$ cat src/rtl/cache_arbiter_pkg.sv
// Shared types for the Icache/Dcache memory-port arbiter.
// Provides the package cache_types used by cache_arbiter and line_burst_buffer.
package cache_types;

    localparam int LINE_W = 256;
    localparam int BEAT_W = 64;
    localparam int BEATS  = LINE_W / BEAT_W;

    typedef enum logic [2:0] {
        IDLE,
        I_RD,
        D_RD,
        D_WR,
        DONE
    } arb_state_t;

    typedef enum logic {
        REQ_I,
        REQ_D
    } arb_req_t;

endpackage

$ cat src/rtl/cache_arbiter_line_burst_buffer.sv
// Line register plus beat counter: serialises a 256-bit line into 64-bit beats
// for writes and assembles incoming beats into the line for reads.
module line_burst_buffer
    import cache_types::*;
#(
    parameter int LINE_W = 256,
    parameter int BEAT_W = 64
) (
    input  logic              clk,
    input  logic              rst,
    input  logic              load_line,
    input  logic [LINE_W-1:0] load_data,
    input  logic              beat_en,
    input  logic              beat_capture,
    input  logic [BEAT_W-1:0] beat_in,
    output logic [BEAT_W-1:0] beat_out,
    output logic [LINE_W-1:0] line,
    output logic              last_beat
);

    localparam int NB = LINE_W / BEAT_W;
    localparam int CW = $clog2(NB);

    logic [CW-1:0]     beat_cnt;
    logic [LINE_W-1:0] line_q;

    // Counter wraps naturally after the last beat, ready for the next burst.
    always_ff @(posedge clk) begin
        if (rst) begin
            beat_cnt <= '0;
            line_q   <= '0;
        end else begin
            if (load_line) begin
                line_q <= load_data;
            end else if (beat_en && beat_capture) begin
                line_q[int'(beat_cnt) * BEAT_W +: BEAT_W] <= beat_in;
            end
            if (beat_en) begin
                beat_cnt <= beat_cnt + 1'b1;
            end
        end
    end

    assign beat_out  = line_q[int'(beat_cnt) * BEAT_W +: BEAT_W];
    assign line      = line_q;
    assign last_beat = (beat_cnt == CW'(NB - 1));

endmodule

$ cat src/rtl/cache_arbiter.sv
// Shares one 64-bit burst memory port between Icache and Dcache line requests.
// Define CACHE_ARB_RR_EN for round-robin tie-breaking; default is fixed Dcache priority.
module cache_arbiter
    import cache_types::*;
#(
    parameter int LINE_W = 256,
    parameter int BEAT_W = 64
) (
    input  logic              clk,
    input  logic              rst,
    input  logic              i_mem_read,
    input  logic [31:0]       i_mem_address,
    output logic [LINE_W-1:0] i_mem_rdata,
    output logic              i_mem_resp,
    input  logic              d_mem_read,
    input  logic              d_mem_write,
    input  logic [31:0]       d_mem_address,
    input  logic [LINE_W-1:0] d_mem_wdata,
    output logic [LINE_W-1:0] d_mem_rdata,
    output logic              d_mem_resp,
    output logic              mem_read,
    output logic              mem_write,
    output logic [31:0]       mem_address,
    output logic [BEAT_W-1:0] mem_wdata,
    input  logic [BEAT_W-1:0] mem_rdata,
    input  logic              mem_resp
);

    arb_state_t        state, state_nxt;
    arb_req_t          req_q, grant;
    logic [31:0]       addr_q;
    logic              i_req, d_req, tie_to_d;
    logic              grant_en, busy, beat_en, load_line, last_beat;
    logic [LINE_W-1:0] line;

    assign i_req = i_mem_read;
    assign d_req = d_mem_read | d_mem_write;

`ifdef CACHE_ARB_RR_EN
    logic favour_d_q;

    // After serving one cache, the other one wins the next tie.
    always_ff @(posedge clk) begin
        if (rst) begin
            favour_d_q <= 1'b1;
        end else if (grant_en) begin
            favour_d_q <= (grant == REQ_I);
        end
    end

    assign tie_to_d = favour_d_q;
`else
    assign tie_to_d = 1'b1;
`endif

    assign grant     = (d_req && (!i_req || tie_to_d)) ? REQ_D : REQ_I;
    assign grant_en  = (state == IDLE) && (i_req || d_req);
    assign busy      = (state == I_RD) || (state == D_RD) || (state == D_WR);
    assign beat_en   = busy && mem_resp;
    assign load_line = grant_en && (grant == REQ_D) && d_mem_write;

    always_ff @(posedge clk) begin
        if (rst) begin
            state  <= IDLE;
            req_q  <= REQ_D;
            addr_q <= '0;
        end else begin
            state <= state_nxt;
            if (grant_en) begin
                req_q  <= grant;
                addr_q <= (grant == REQ_I) ? i_mem_address : d_mem_address;
            end
        end
    end

    always_comb begin
        state_nxt  = state;
        mem_read   = 1'b0;
        mem_write  = 1'b0;
        i_mem_resp = 1'b0;
        d_mem_resp = 1'b0;
        case (state)
            IDLE: begin
                if (grant_en) begin
                    if (grant == REQ_I)   state_nxt = I_RD;
                    else if (d_mem_write) state_nxt = D_WR;
                    else                  state_nxt = D_RD;
                end
            end
            I_RD, D_RD: begin
                mem_read = 1'b1;
                if (beat_en && last_beat) state_nxt = DONE;
            end
            D_WR: begin
                mem_write = 1'b1;
                if (beat_en && last_beat) state_nxt = DONE;
            end
            DONE: begin
                // Turnaround cycle: requests are ignored while the served cache drops its own.
                i_mem_resp = (req_q == REQ_I);
                d_mem_resp = (req_q == REQ_D);
                state_nxt  = IDLE;
            end
            default: state_nxt = IDLE;
        endcase
    end

    always_ff @(posedge clk) begin
        if (!rst && state == IDLE) begin
            assert (!(d_mem_read && d_mem_write))
                else $error("cache_arbiter: Dcache read and write raised together");
        end
    end

    line_burst_buffer #(
        .LINE_W (LINE_W),
        .BEAT_W (BEAT_W)
    ) u_buf (
        .clk          (clk),
        .rst          (rst),
        .load_line    (load_line),
        .load_data    (d_mem_wdata),
        .beat_en      (beat_en),
        .beat_capture (state != D_WR),
        .beat_in      (mem_rdata),
        .beat_out     (mem_wdata),
        .line         (line),
        .last_beat    (last_beat)
    );

    assign mem_address = addr_q;
    assign i_mem_rdata = line;
    assign d_mem_rdata = line;

endmodule

$ cat config.mk
export PLATFORM = ihp-sg13g2
export DESIGN_NAME = cache_arbiter
export DESIGN_NICKNAME = d
export VERILOG_FILES = /design/src/rtl/cache_arbiter_pkg.sv /design/src/rtl/cache_arbiter_line_burst_buffer.sv /design/src/rtl/cache_arbiter.sv
export SDC_FILE = /design/constraint.sdc
export NUM_CORES = 1
export LEC_CHECK = 0
export ABC_AREA = 1
export ABC_CLOCK_PERIOD_IN_PS = 1600
export BUFFER_PORTS_ARGS = -buffer_cell sg13g2_buf_4
export CAP_MARGIN = 20
export CORE_AREA = 24 24 317 320
export CTS_CLUSTER_DIAMETER = 100
export CTS_CLUSTER_SIZE = 6
export DETAILED_ROUTE_END_ITERATION = 7
export DIE_AREA = 0 0 341 344
export PLACE_DENSITY = 0.77
export SETUP_SLACK_MARGIN = 0.1
export SKIP_LAST_GASP = 1
export SLEW_MARGIN = 25
export SYNTH_ARGS = -nofsm -noshare
export SYNTH_HDL_FRONTEND = slang
export SYNTH_SLANG_ARGS = --single-unit
export TNS_END_PERCENT = 5
$ cat constraint.sdc
create_clock -name clk -period 1.6 [get_ports clk]
set_clock_uncertainty 0.05 [all_clocks]
set_input_delay 0.32 -clock clk [delete_from_list [all_inputs] [get_ports clk]]
set_output_delay 0.32 -clock clk [all_outputs]
set_load 0.05 [all_outputs]
==> results of run 1 <==
-- where the power goes --
group,switching (mW),total (mW),internal [mW]
Clock,2.67,8.57,5.90
Sequential,1.93,14.5,12.6
Combinational,13.6,21.8,8.20
-- layout make-up --
class                           count  area [µm²]  share of cell area
Clock buffer                       65        2950              0.0513
Sequential cell                   294       14400               0.251
Tie cell                          294        2130              0.0371
Clock inverter                      3        21.8            0.000379
Inverter                          209        1160              0.0202
Multi-Input combinational cell   2139       17300               0.301
Timing Repair Buffer             1421       19500               0.340
-- worst max-delay path by stage --
stage                           start              end  depth (start not counted)
detailed placement           mem_resp  u_buf.line[211]                         12
floorplan           u_buf.beat_cnt[0]    mem_wdata[62]                          8
global placement             mem_resp  u_buf.line[219]                         11
finish              u_buf.beat_cnt[0]    mem_wdata[60]                          7
global route        u_buf.beat_cnt[0]    mem_wdata[30]                          8
CTS                 u_buf.beat_cnt[0]    mem_wdata[18]                         10
-- metrics by stage --
step | TNS [ps] | instances | instance area, µm² | power (mW) | utilization
floorplan | 0 | 3418 | 40500 | 27.7 | -
global placement | 0 | 4344 | 53600 | 35.3 | 0.628
detailed placement | -820 | 4347 | 53600 | 35.4 | 0.629
CTS | -5280 | 4422 | 57000 | 44.4 | 0.668
global route | -9780 | 4425 | 57500 | 46.6 | 0.675
finish | -1010 | 4425 | 57500 | 44.9 | 0.675
-- what timing repair did --
| item | CTS | global route |
|---|---|---|
| endpoints found under the setup margin | 117 | 267 |
| pin swaps | 6 | 8 |
| resized for setup | 53 | 64 |
| gates cloned | 0 | 0 |
| setup buffers | 7 | 3 |
| hold endpoints to repair | 0 | 0 |
| hold buffers | 0 | 0 |
-- Yosys cell counts --
cell,number
a21oi_1,87
a22oi_1,126
and2_1,1
and3_1,1
buf_1,302
buf_16,10
buf_2,50
buf_4,33
buf_8,87
dfrbpq_1,294
inv_1,206
inv_4,3
nand2_1,905
nand2_2,6
nand2b_1,1
nand3_1,277
nand4_1,1
nor2_1,536
nor2_2,8
nor2b_1,99
nor2b_2,43
nor3_1,5
nor3_2,2
nor4_1,1
o21ai_1,40
tiehi,1
-- registers in the layout, summed over array words and instances (netlist names) --
| name | count |
|---|---|
| u_buf.beat_cnt | 2 |
| u_buf.line | 256 |
| req_q | 1 |
| mem_address | 32 |
| state | 3 |
-- per-layer routing --
| layer | global-route usage | routed length (µm) |
|---|---|---|
| Metal2 | 0.364 | 70200 |
| Metal3 | 0.272 | 69900 |
| Metal4 | 0.00999 | 8140 |
| Metal5 | 0.000377 | 279 |
-- cell families after synthesis --
group	Yosys count	share of synthesized area
and+or+nand+nor	1886	0.383
DFF	294	0.375
buffers and inverters	691	0.177
AOI/OAI and AO/OA	253	0.0656
other	1	0.000189
==> results.sh, run 1 <==
export IMPL_outcome="finished with violations"
export IMPL_violations="negative setup slack"
export IMPL_synthCells=3125
export IMPL_hpwl_um=126000
export IMPL_path_max_fanout=6
export IMPL_dr_pass1_iters=5
export IMPL_n_antenna_cell=0
export IMPL_yosysUniqueCellTypes=26
export IMPL_drv_fanout=0
export IMPL_finalCriticalPeriod_ps=1650
export IMPL_syn_area_mm2=0.0384
export IMPL_grt_usage=0.159
export IMPL_totalWireLength_um=149000
export IMPL_yosys_top_cells_area="dfrbpq_1 (37%), nand2_1 (17%), nor2_1 (10%), nand3_1 (6.5%), buf_1 (5.7%)"
export IMPL_start_util=0.451
export IMPL_die_area_mm2=0.117
export IMPL_rows=77
export IMPL_p_per_area_mw_per_mm2=781
export IMPL_viasPerCell=5.44
export IMPL_place_ws_ps=-163
export IMPL_ios=1002
export IMPL_die_height_um=344
export IMPL_synth_area_per_cell_um2=12.3
export IMPL_grt_max_degree=9
export IMPL_drt_iter0_drc=1875
export IMPL_worstSetupPathType="flip-flop to output pin"
export IMPL_final_common_cell="buf_4"
export IMPL_cpMostUsedCell="buf_8"
export IMPL_holdPathEnd="u_buf.line[193]"
export IMPL_seq_area_frac_synth=0.375
export IMPL_worst_path_buf_inv=4
export IMPL_tap_cells=0
export IMPL_cts_buffers=59
export IMPL_final_cell_mix="buf_4 (997), nand2_1 (887), nor2_1 (533), tiehi (294), dfrbpq_1 (292)"
export IMPL_drv_slew=0
export IMPL_drv_cap=0
export IMPL_coreArea_mm2=0.0852
export IMPL_drcViolationCount=0
export IMPL_grt_pass1_vias=24000
export IMPL_cts_max_level=3
export IMPL_crit_path_start_kind="flip-flop"
export IMPL_grt_setup_unrepaired="yes"
export IMPL_crit_family="buffers and inverters"
export IMPL_overflow=0
export IMPL_wl_per_cell_um=33.6
export IMPL_vias=24100
export IMPL_critPathArrivalTime_ps=1280
export IMPL_synth_top_area_frac=0.375
export IMPL_max_freq_ghz=0.605
export IMPL_cts_tree="done"
export IMPL_worstReg2RegStart="state[0]"
export IMPL_clk_latency_ps=290
export IMPL_portBuffers=1001
export IMPL_grt_pass1_wl_um=205000
export IMPL_hp_class="primary input to flip-flop"
export IMPL_hold_path_depth=2
export IMPL_rrSetupSlack_ps=50
export IMPL_worstHoldStart="rst"
export IMPL_slowest_delay_ps=210
export IMPL_cts_root_buf="buf_16"
export IMPL_fillers=4372
export IMPL_cts_num_sinks=294
export IMPL_yosys_area_top_type="dfrbpq_1"
export IMPL_rr_worst_depth=11
export IMPL_num_nets_final=4808
export IMPL_hold_viol=0
export IMPL_routabilityCongestion=0.642
export IMPL_leakage_nw=2250
export IMPL_cts_reportedPaths_clkPinSlew_ps=20
export IMPL_ant_nets=0
export IMPL_end_kind="output pin"
export IMPL_dieWidth_um=341
export IMPL_ys_ff_latch=294
export IMPL_setup_ws_ps=-52.4
export IMPL_r2r_end="u_buf.line[211]"
export IMPL_syn_to_final_growth_pct=49.7
export IMPL_path_cells="buf_8 > nor2_2 > buf_8 > buf_2 > a22oi_1 > nand2_1 > buf_4"
export IMPL_finalSetupViolCount=41
export IMPL_antenna_found_initial=0
export IMPL_peakVddDrop_uv=12400
export IMPL_worstMarginPinSlew_ps=400
export IMPL_hold_ws_ps=127
export IMPL_synth_warnings=1
export IMPL_clock_path_buffers=3
export IMPL_required_ps=1230
export IMPL_cp_slowest_cell="dfrbpq_2"
export IMPL_period_share=1.03
export IMPL_drive_gt1_frac=0.299
export IMPL_slew_headroom=0.841
(Power assumes the default switching activity.)
==> run 2, diff against run 1 <==
--- a/config.mk
+++ b/config.mk
@@ -14,6 +14,7 @@
 export CTS_CLUSTER_SIZE = 6
 export DETAILED_ROUTE_END_ITERATION = 7
 export DIE_AREA = 0 0 341 344
+export GPL_TIMING_DRIVEN = 0
 export PLACE_DENSITY = 0.77
 export SETUP_SLACK_MARGIN = 0.1
 export SKIP_LAST_GASP = 1
==> run 2 against run 1 <==
Net effect:
- total power increased by 8.0%
- via count increased by 12%
- critical path type unchanged
- clock-buffer cell count unchanged
- the run still ends with negative setup slack unresolved
- clock power increased by 2%
==> results.sh, run 2 (same netlist as run 1, synthesis figures left out) <==
export IMPL_violations="negative setup slack"
export IMPL_worstMarginPinSlew_ps=384
export IMPL_hp_class="primary input to flip-flop"
export IMPL_peakVddDrop_uv=25100
export IMPL_portBuffers=1000
export IMPL_grt_max_degree=9
export IMPL_seqPwrFrac=0.297
export IMPL_cts_reportedPaths_clkPinSlew_ps=30
export IMPL_slew_headroom=0.847
export IMPL_cp_slowest_cell="dfrbpq_2"
export IMPL_die_area_mm2=0.117
export IMPL_critPathArrivalTime_ps=1500
export IMPL_clock_path_buffers=3
export IMPL_period_share=1.17
export IMPL_drv_cap=0
export IMPL_placedCellCount=4633
export IMPL_required_ps=1230
export IMPL_drive_gt1_frac=0.311
export IMPL_crit_start="u_buf.beat_cnt[1]"
export IMPL_total_power_mw=48.5
export IMPL_p_per_area_mw_per_mm2=776
export IMPL_setup_ws_ps=-267
export IMPL_path_max_fanout=8
export IMPL_tap_cells=0
export IMPL_wl_per_cell_um=38.7
export IMPL_die_height_um=344
export IMPL_hold_viol=0
export IMPL_swShare=0.409
export IMPL_drcViolationCount=0
export IMPL_largest_register_ffs=256
export IMPL_intPower_mw=28.7
export IMPL_power_switching_mw=19.9
export IMPL_fin_cells=4754
export IMPL_slowest_delay_ps=180
export IMPL_grt_pass1_vias=25400
export IMPL_cts_tree="done"
export IMPL_path_cells="buf_8 > inv_4 > nor2_2 > buf_8 > buf_16 > buf_16 > buf_16 > buf_16 > buf_16 > a22oi_1 > nand2_1 > buf_8"
export IMPL_dr_pass1_iters=5
export IMPL_leakage_nw=2020
export IMPL_place_ws_ps=-923
export IMPL_worst_path_buf_inv=9
export IMPL_cts_buffers=59
export IMPL_worstHoldStart="rst"
export IMPL_crit_path_start_kind="flip-flop"
export IMPL_final_common_cell="buf_4"
export IMPL_clk_latency_ps=290
export IMPL_grt_pass1_wl_um=244000
export IMPL_finalSetupViolCount=229
export IMPL_rows=77
export IMPL_cts_num_sinks=294
export IMPL_finalCriticalPeriod_ps=1870
export IMPL_cpMostUsedCell="buf_16"
export IMPL_crit_family="buffers and inverters"
export IMPL_worstReg2RegStart="u_buf.beat_cnt[1]"
export IMPL_totalWireLength_um=184000
export IMPL_drt_iter0_drc=2382
export IMPL_start_util=0.451
export IMPL_overflow=0
export IMPL_cts_max_level=3
export IMPL_hold_ws_ps=164
export IMPL_coreArea_mm2=0.0852
export IMPL_drv_fanout=0
export IMPL_dieWidth_um=341
export IMPL_p_clk_frac=0.179
export IMPL_antenna_found_initial=0
export IMPL_hpwl_um=156000
export IMPL_drv_slew=0
export IMPL_grt_usage=0.197
export IMPL_ios=1002
export IMPL_max_freq_ghz=0.536
export IMPL_cts_root_buf="buf_16"
export IMPL_grt_setup_unrepaired="yes"
export IMPL_fillers=4197
export IMPL_vias=26800
export IMPL_n_antenna_cell=0
export IMPL_routabilityCongestion=0.685
export IMPL_end_kind="output pin"
export IMPL_worstSetupPathType="flip-flop to output pin"
export IMPL_viasPerCell=5.65
export IMPL_num_nets_final=5137
export IMPL_tns_ps=-22490
export IMPL_ant_nets=0
export IMPL_cts_hold_buf=0
export IMPL_outcome="finished with violations"
export IMPL_syn_to_final_growth_pct=62.7
export IMPL_comb_power_share=0.524
export IMPL_final_cell_mix="buf_4 (1041), nand2_1 (883), nor2_1 (527), buf_1 (437), tiehi (294)"
## run 2: path summary, 6_finish.rpt
path | endpoint | slack [ps] | cells after the start
max | mem_wdata[5] | -270 | 12
min | u_buf.line[192] | 160 | 2
max reg2reg | u_buf.line[135] | -210 | 12
min reg2reg | mem_address[2] | 280 | 2
## run 2: worst reg2reg max path: cells and delay by family, from the launching register on
kind | cells | stage delay [ps]
buf+inv | 7 | 1030
flops | 1 | 180
simple gates | 5 | 410
## run 2: power by group through the flow
stage                     registers [mW]  logic [mW]  clock network (mW)
after floorplan                     16.5        11.2                   0
after global placement              14.3        22.5                   0
after detailed placement            14.4        23.4                   0
after CTS                           14.3        24.3                8.57
after global routing                14.5        26.6                8.87
final                               14.4        25.4                8.70
## run 2: stage by stage
| stage | util | area (µm²) |
|---|---|---|
| after floorplan | - | 40500 |
| after global placement | 0.646 | 55100 |
| after detailed placement | 0.664 | 56600 |
| after CTS | 0.717 | 61100 |
| after global routing | 0.734 | 62500 |
| final | 0.734 | 62500 |
## run 2: layout make-up
type / count / area [µm²] / area share
Inverter: 209 / 1170 / 0.0187
Sequential cell: 294 / 14400 / 0.230
Clock buffer: 65 / 2950 / 0.0472
Timing Repair Buffer: 1268 / 18400 / 0.295
Clock inverter: 3 / 21.8 / 0.000348
Tie cell: 294 / 2130 / 0.0341
Multi-Input combinational cell: 2139 / 17300 / 0.277
Buffer: 482 / 6050 / 0.0969
## run 2: what timing repair did
action / in CTS / in global routing
pin swaps: 16 / 22
resized for setup: 194 / 184
setup buffers: 25 / 28
endpoints found under the hold margin: 0 / 0
endpoints found under the setup margin: 339 / 349
## run 2: per-layer routing
layer / wire, µm / GRT usage
Metal5: 585 / 0.000493
Metal4: 14900 / 0.0167
Metal3: 85700 / 0.332
Metal2: 82900 / 0.452
==> run 3, diff against run 2 <==
--- a/config.mk
+++ b/config.mk
@@ -9,13 +9,15 @@
 export ABC_CLOCK_PERIOD_IN_PS = 1600
 export BUFFER_PORTS_ARGS = -buffer_cell sg13g2_buf_4
 export CAP_MARGIN = 20
-export CORE_AREA = 24 24 317 320
+export CORE_ASPECT_RATIO = 1.4
+export CORE_MARGIN = 24
+export CORE_UTILIZATION = 46
 export CTS_CLUSTER_DIAMETER = 100
 export CTS_CLUSTER_SIZE = 6
 export DETAILED_ROUTE_END_ITERATION = 7
-export DIE_AREA = 0 0 341 344
 export GPL_TIMING_DRIVEN = 0
-export PLACE_DENSITY = 0.77
+export PLACE_DENSITY = 0.78
+export RECOVER_POWER = 25
 export SETUP_SLACK_MARGIN = 0.1
 export SKIP_LAST_GASP = 1
 export SLEW_MARGIN = 25
==> run 3 against run 2 <==
Net effect:
- the flow still finishes with violations (negative setup slack)
- clock power fell by 1%
- total power down 3.1%
- first-iteration DRC count is 11% lower
- largest cell class unchanged
==> results.sh, run 3 (same netlist as run 1, synthesis figures left out) <==
export IMPL_fillers=4086
export IMPL_largest_register_ffs=256
export IMPL_cts_max_level=3
export IMPL_finalSetupViolCount=296
export IMPL_violations="negative setup slack"
export IMPL_setup_ws_ps=-258
export IMPL_comb_power_share=0.513
export IMPL_num_nets_final=5134
export IMPL_max_freq_ghz=0.538
export IMPL_path_cells="buf_8 > inv_8 > nor2_2 > buf_2 > buf_8 > buf_16 > buf_16 > buf_8 > buf_16 > buf_16 > a22oi_1 > nand2_1 > buf_8"
export IMPL_grt_usage=0.195
export IMPL_grt_max_degree=9
export IMPL_routabilityCongestion=0.665
export IMPL_totalWireLength_um=177000
export IMPL_holdPathEnd="u_buf.line[192]"
export IMPL_grt_metal4_usage=0.0177
export IMPL_hp_class="primary input to flip-flop"
export IMPL_final_common_cell="nand2_1"
export IMPL_grtUsagemetal2=0.436
export IMPL_drv_fanout=0
export IMPL_drcViolationCount=0
export IMPL_crit_path_start_kind="flip-flop"
export IMPL_dieWidth_um=292
export IMPL_cp_slowest_cell="dfrbpq_1"
export IMPL_drv_slew=0
export IMPL_hold_ws_ps=186
export IMPL_n_antenna_cell=0
export IMPL_ios=1002
export IMPL_hold_path_depth=2
export IMPL_swShare=0.414
export IMPL_crit_family="buffers and inverters"
export IMPL_wl_per_cell_um=37.2
export IMPL_worstSetupPathType="flip-flop to output pin"
export IMPL_slew_headroom=0.862
export IMPL_start_util=0.468
export IMPL_antenna_found_initial=0
export IMPL_rr_worst_depth=12
export IMPL_worstReg2RegStart="u_buf.beat_cnt[1]"
export IMPL_clk_latency_ps=290
export IMPL_drv_cap=0
export IMPL_r2r_end="u_buf.line[136]"
export IMPL_intPower_mw=27.6
export IMPL_grt_pass1_wl_um=235000
export IMPL_overflow=0
export IMPL_critPathArrivalTime_ps=1490
export IMPL_worstMarginPinSlew_ps=346
export IMPL_power_switching_mw=19.4
export IMPL_cts_tree="done"
export IMPL_viasPerCell=5.60
export IMPL_drt_iter0_drc=2128
export IMPL_hpwl_um=149000
export IMPL_die_height_um=390
export IMPL_syn_to_final_growth_pct=57.7
export IMPL_ant_nets=0
export IMPL_p_per_area_mw_per_mm2=776
export IMPL_leakage_nw=1880
export IMPL_grt_use_metal3=0.334
export IMPL_final_cell_mix="nand2_1 (894), buf_4 (891), buf_1 (623), nor2_1 (531), tiehi (294)"
export IMPL_hold_viol=0
export IMPL_tap_cells=0
export IMPL_rows=89
export IMPL_worstHoldStart="rst"
export IMPL_busiest_layer="Metal2"
export IMPL_seqPwrFrac=0.303
export IMPL_period_share=1.16
export IMPL_cts_buffers=58
export IMPL_required_ps=1230
export IMPL_worst_path_buf_inv=10
export IMPL_total_power_mw=47.0
export IMPL_coreArea_mm2=0.0820
export IMPL_p_clk_frac=0.183
export IMPL_peakVddDrop_uv=40700
export IMPL_grt_pass1_vias=24900
export IMPL_grt_setup_unrepaired="yes"
export IMPL_cts_num_sinks=294
export IMPL_dr_pass1_iters=5
export IMPL_portBuffers=1000
export IMPL_tns_ps=-38330
export IMPL_drive_gt1_frac=0.268
export IMPL_final_core_util=0.739
export IMPL_path_max_fanout=8
export IMPL_finalCriticalPeriod_ps=1860
export IMPL_rrSetupSlack_ps=-220
export IMPL_end_kind="output pin"
export IMPL_outcome="finished with violations"
export IMPL_cts_root_buf="buf_16"
export IMPL_vias=26600
export IMPL_slowest_delay_ps=180
export IMPL_clock_path_buffers=3
export IMPL_cts_reportedPaths_clkPinSlew_ps=20
export IMPL_die_area_mm2=0.114
-- run 3: changes by cell type in the layout (fill, tap and decap cells not counted), sizes merged --
| cell | change |
|---|---|
| buf | -2 |
| inv | -3 |
-- run 3: layout make-up --
class                           count  area, µm²  share of cell area
Tie cell                          294       2130              0.0352
Buffer                            482       6020              0.0993
Inverter                          209       1170              0.0193
Clock buffer                       65       2950              0.0487
Sequential cell                   294      14400               0.238
Multi-Input combinational cell   2139      17300               0.285
Timing Repair Buffer             1266      16600               0.275
-- run 3: power groups by stage --
| stage | Sequential, mW | Clock (mW) | Combinational (mW) |
|---|---|---|---|
| 2_1_floorplan | 16.5 | 0 | 11.2 |
| 3_3_place_gp | 14.3 | 0 | 22.3 |
| 3_5_place_dp | 14.3 | 0 | 23.3 |
| 4_1_cts | 14.2 | 8.55 | 24.0 |
| 5_1_grt | 14.4 | 8.83 | 25.3 |
| 6_report | 14.3 | 8.61 | 24.1 |
-- run 3: worst register-to-register path, delay by kind of cell (launching register included) --
family        cells  stage delay (ps)
simple gates      5              390
flops             1              180
buf+inv           7             1090
-- run 3: timing repair --
action                                  4_1_cts  5_1_grt
pin swaps                                    11        7
setup buffers                                22       29
resized for setup                           158      107
endpoints found under the setup margin      339      349
hold buffers                                  0        0
-- run 3: how the worst max path moves through the flow --
stage                                  from  cells after the start            end  slack, ps
after floorplan           u_buf.beat_cnt[0]                      8  mem_wdata[62]        110
after global placement    u_buf.beat_cnt[1]                      9   mem_wdata[0]       -180
after detailed placement  u_buf.beat_cnt[1]                     12  mem_wdata[48]       -960
after CTS                 u_buf.beat_cnt[1]                     12  mem_wdata[48]       -290
after global routing      u_buf.beat_cnt[1]                     12  mem_wdata[48]       -360
final                     u_buf.beat_cnt[1]                     13  mem_wdata[25]       -260
-- run 3: layer usage --
metal | up-vias | routed length (µm)
Metal5 | - | 399
Metal4 | 42 | 14200
Metal3 | 1431 | 84900
Metal2 | 12400 | 77100
Metal1 | 12700 | -
-- run 3: metrics by stage --
stage / cell area (µm²) / cells / setup WS, ps
global route: 60600 / 4749 / -356
CTS: 60800 / 4720 / -289
global placement: 55100 / 4418 / -176
floorplan: 40500 / 3418 / 110
finish: 60600 / 4749 / -258
detailed placement: 56600 / 4633 / -956
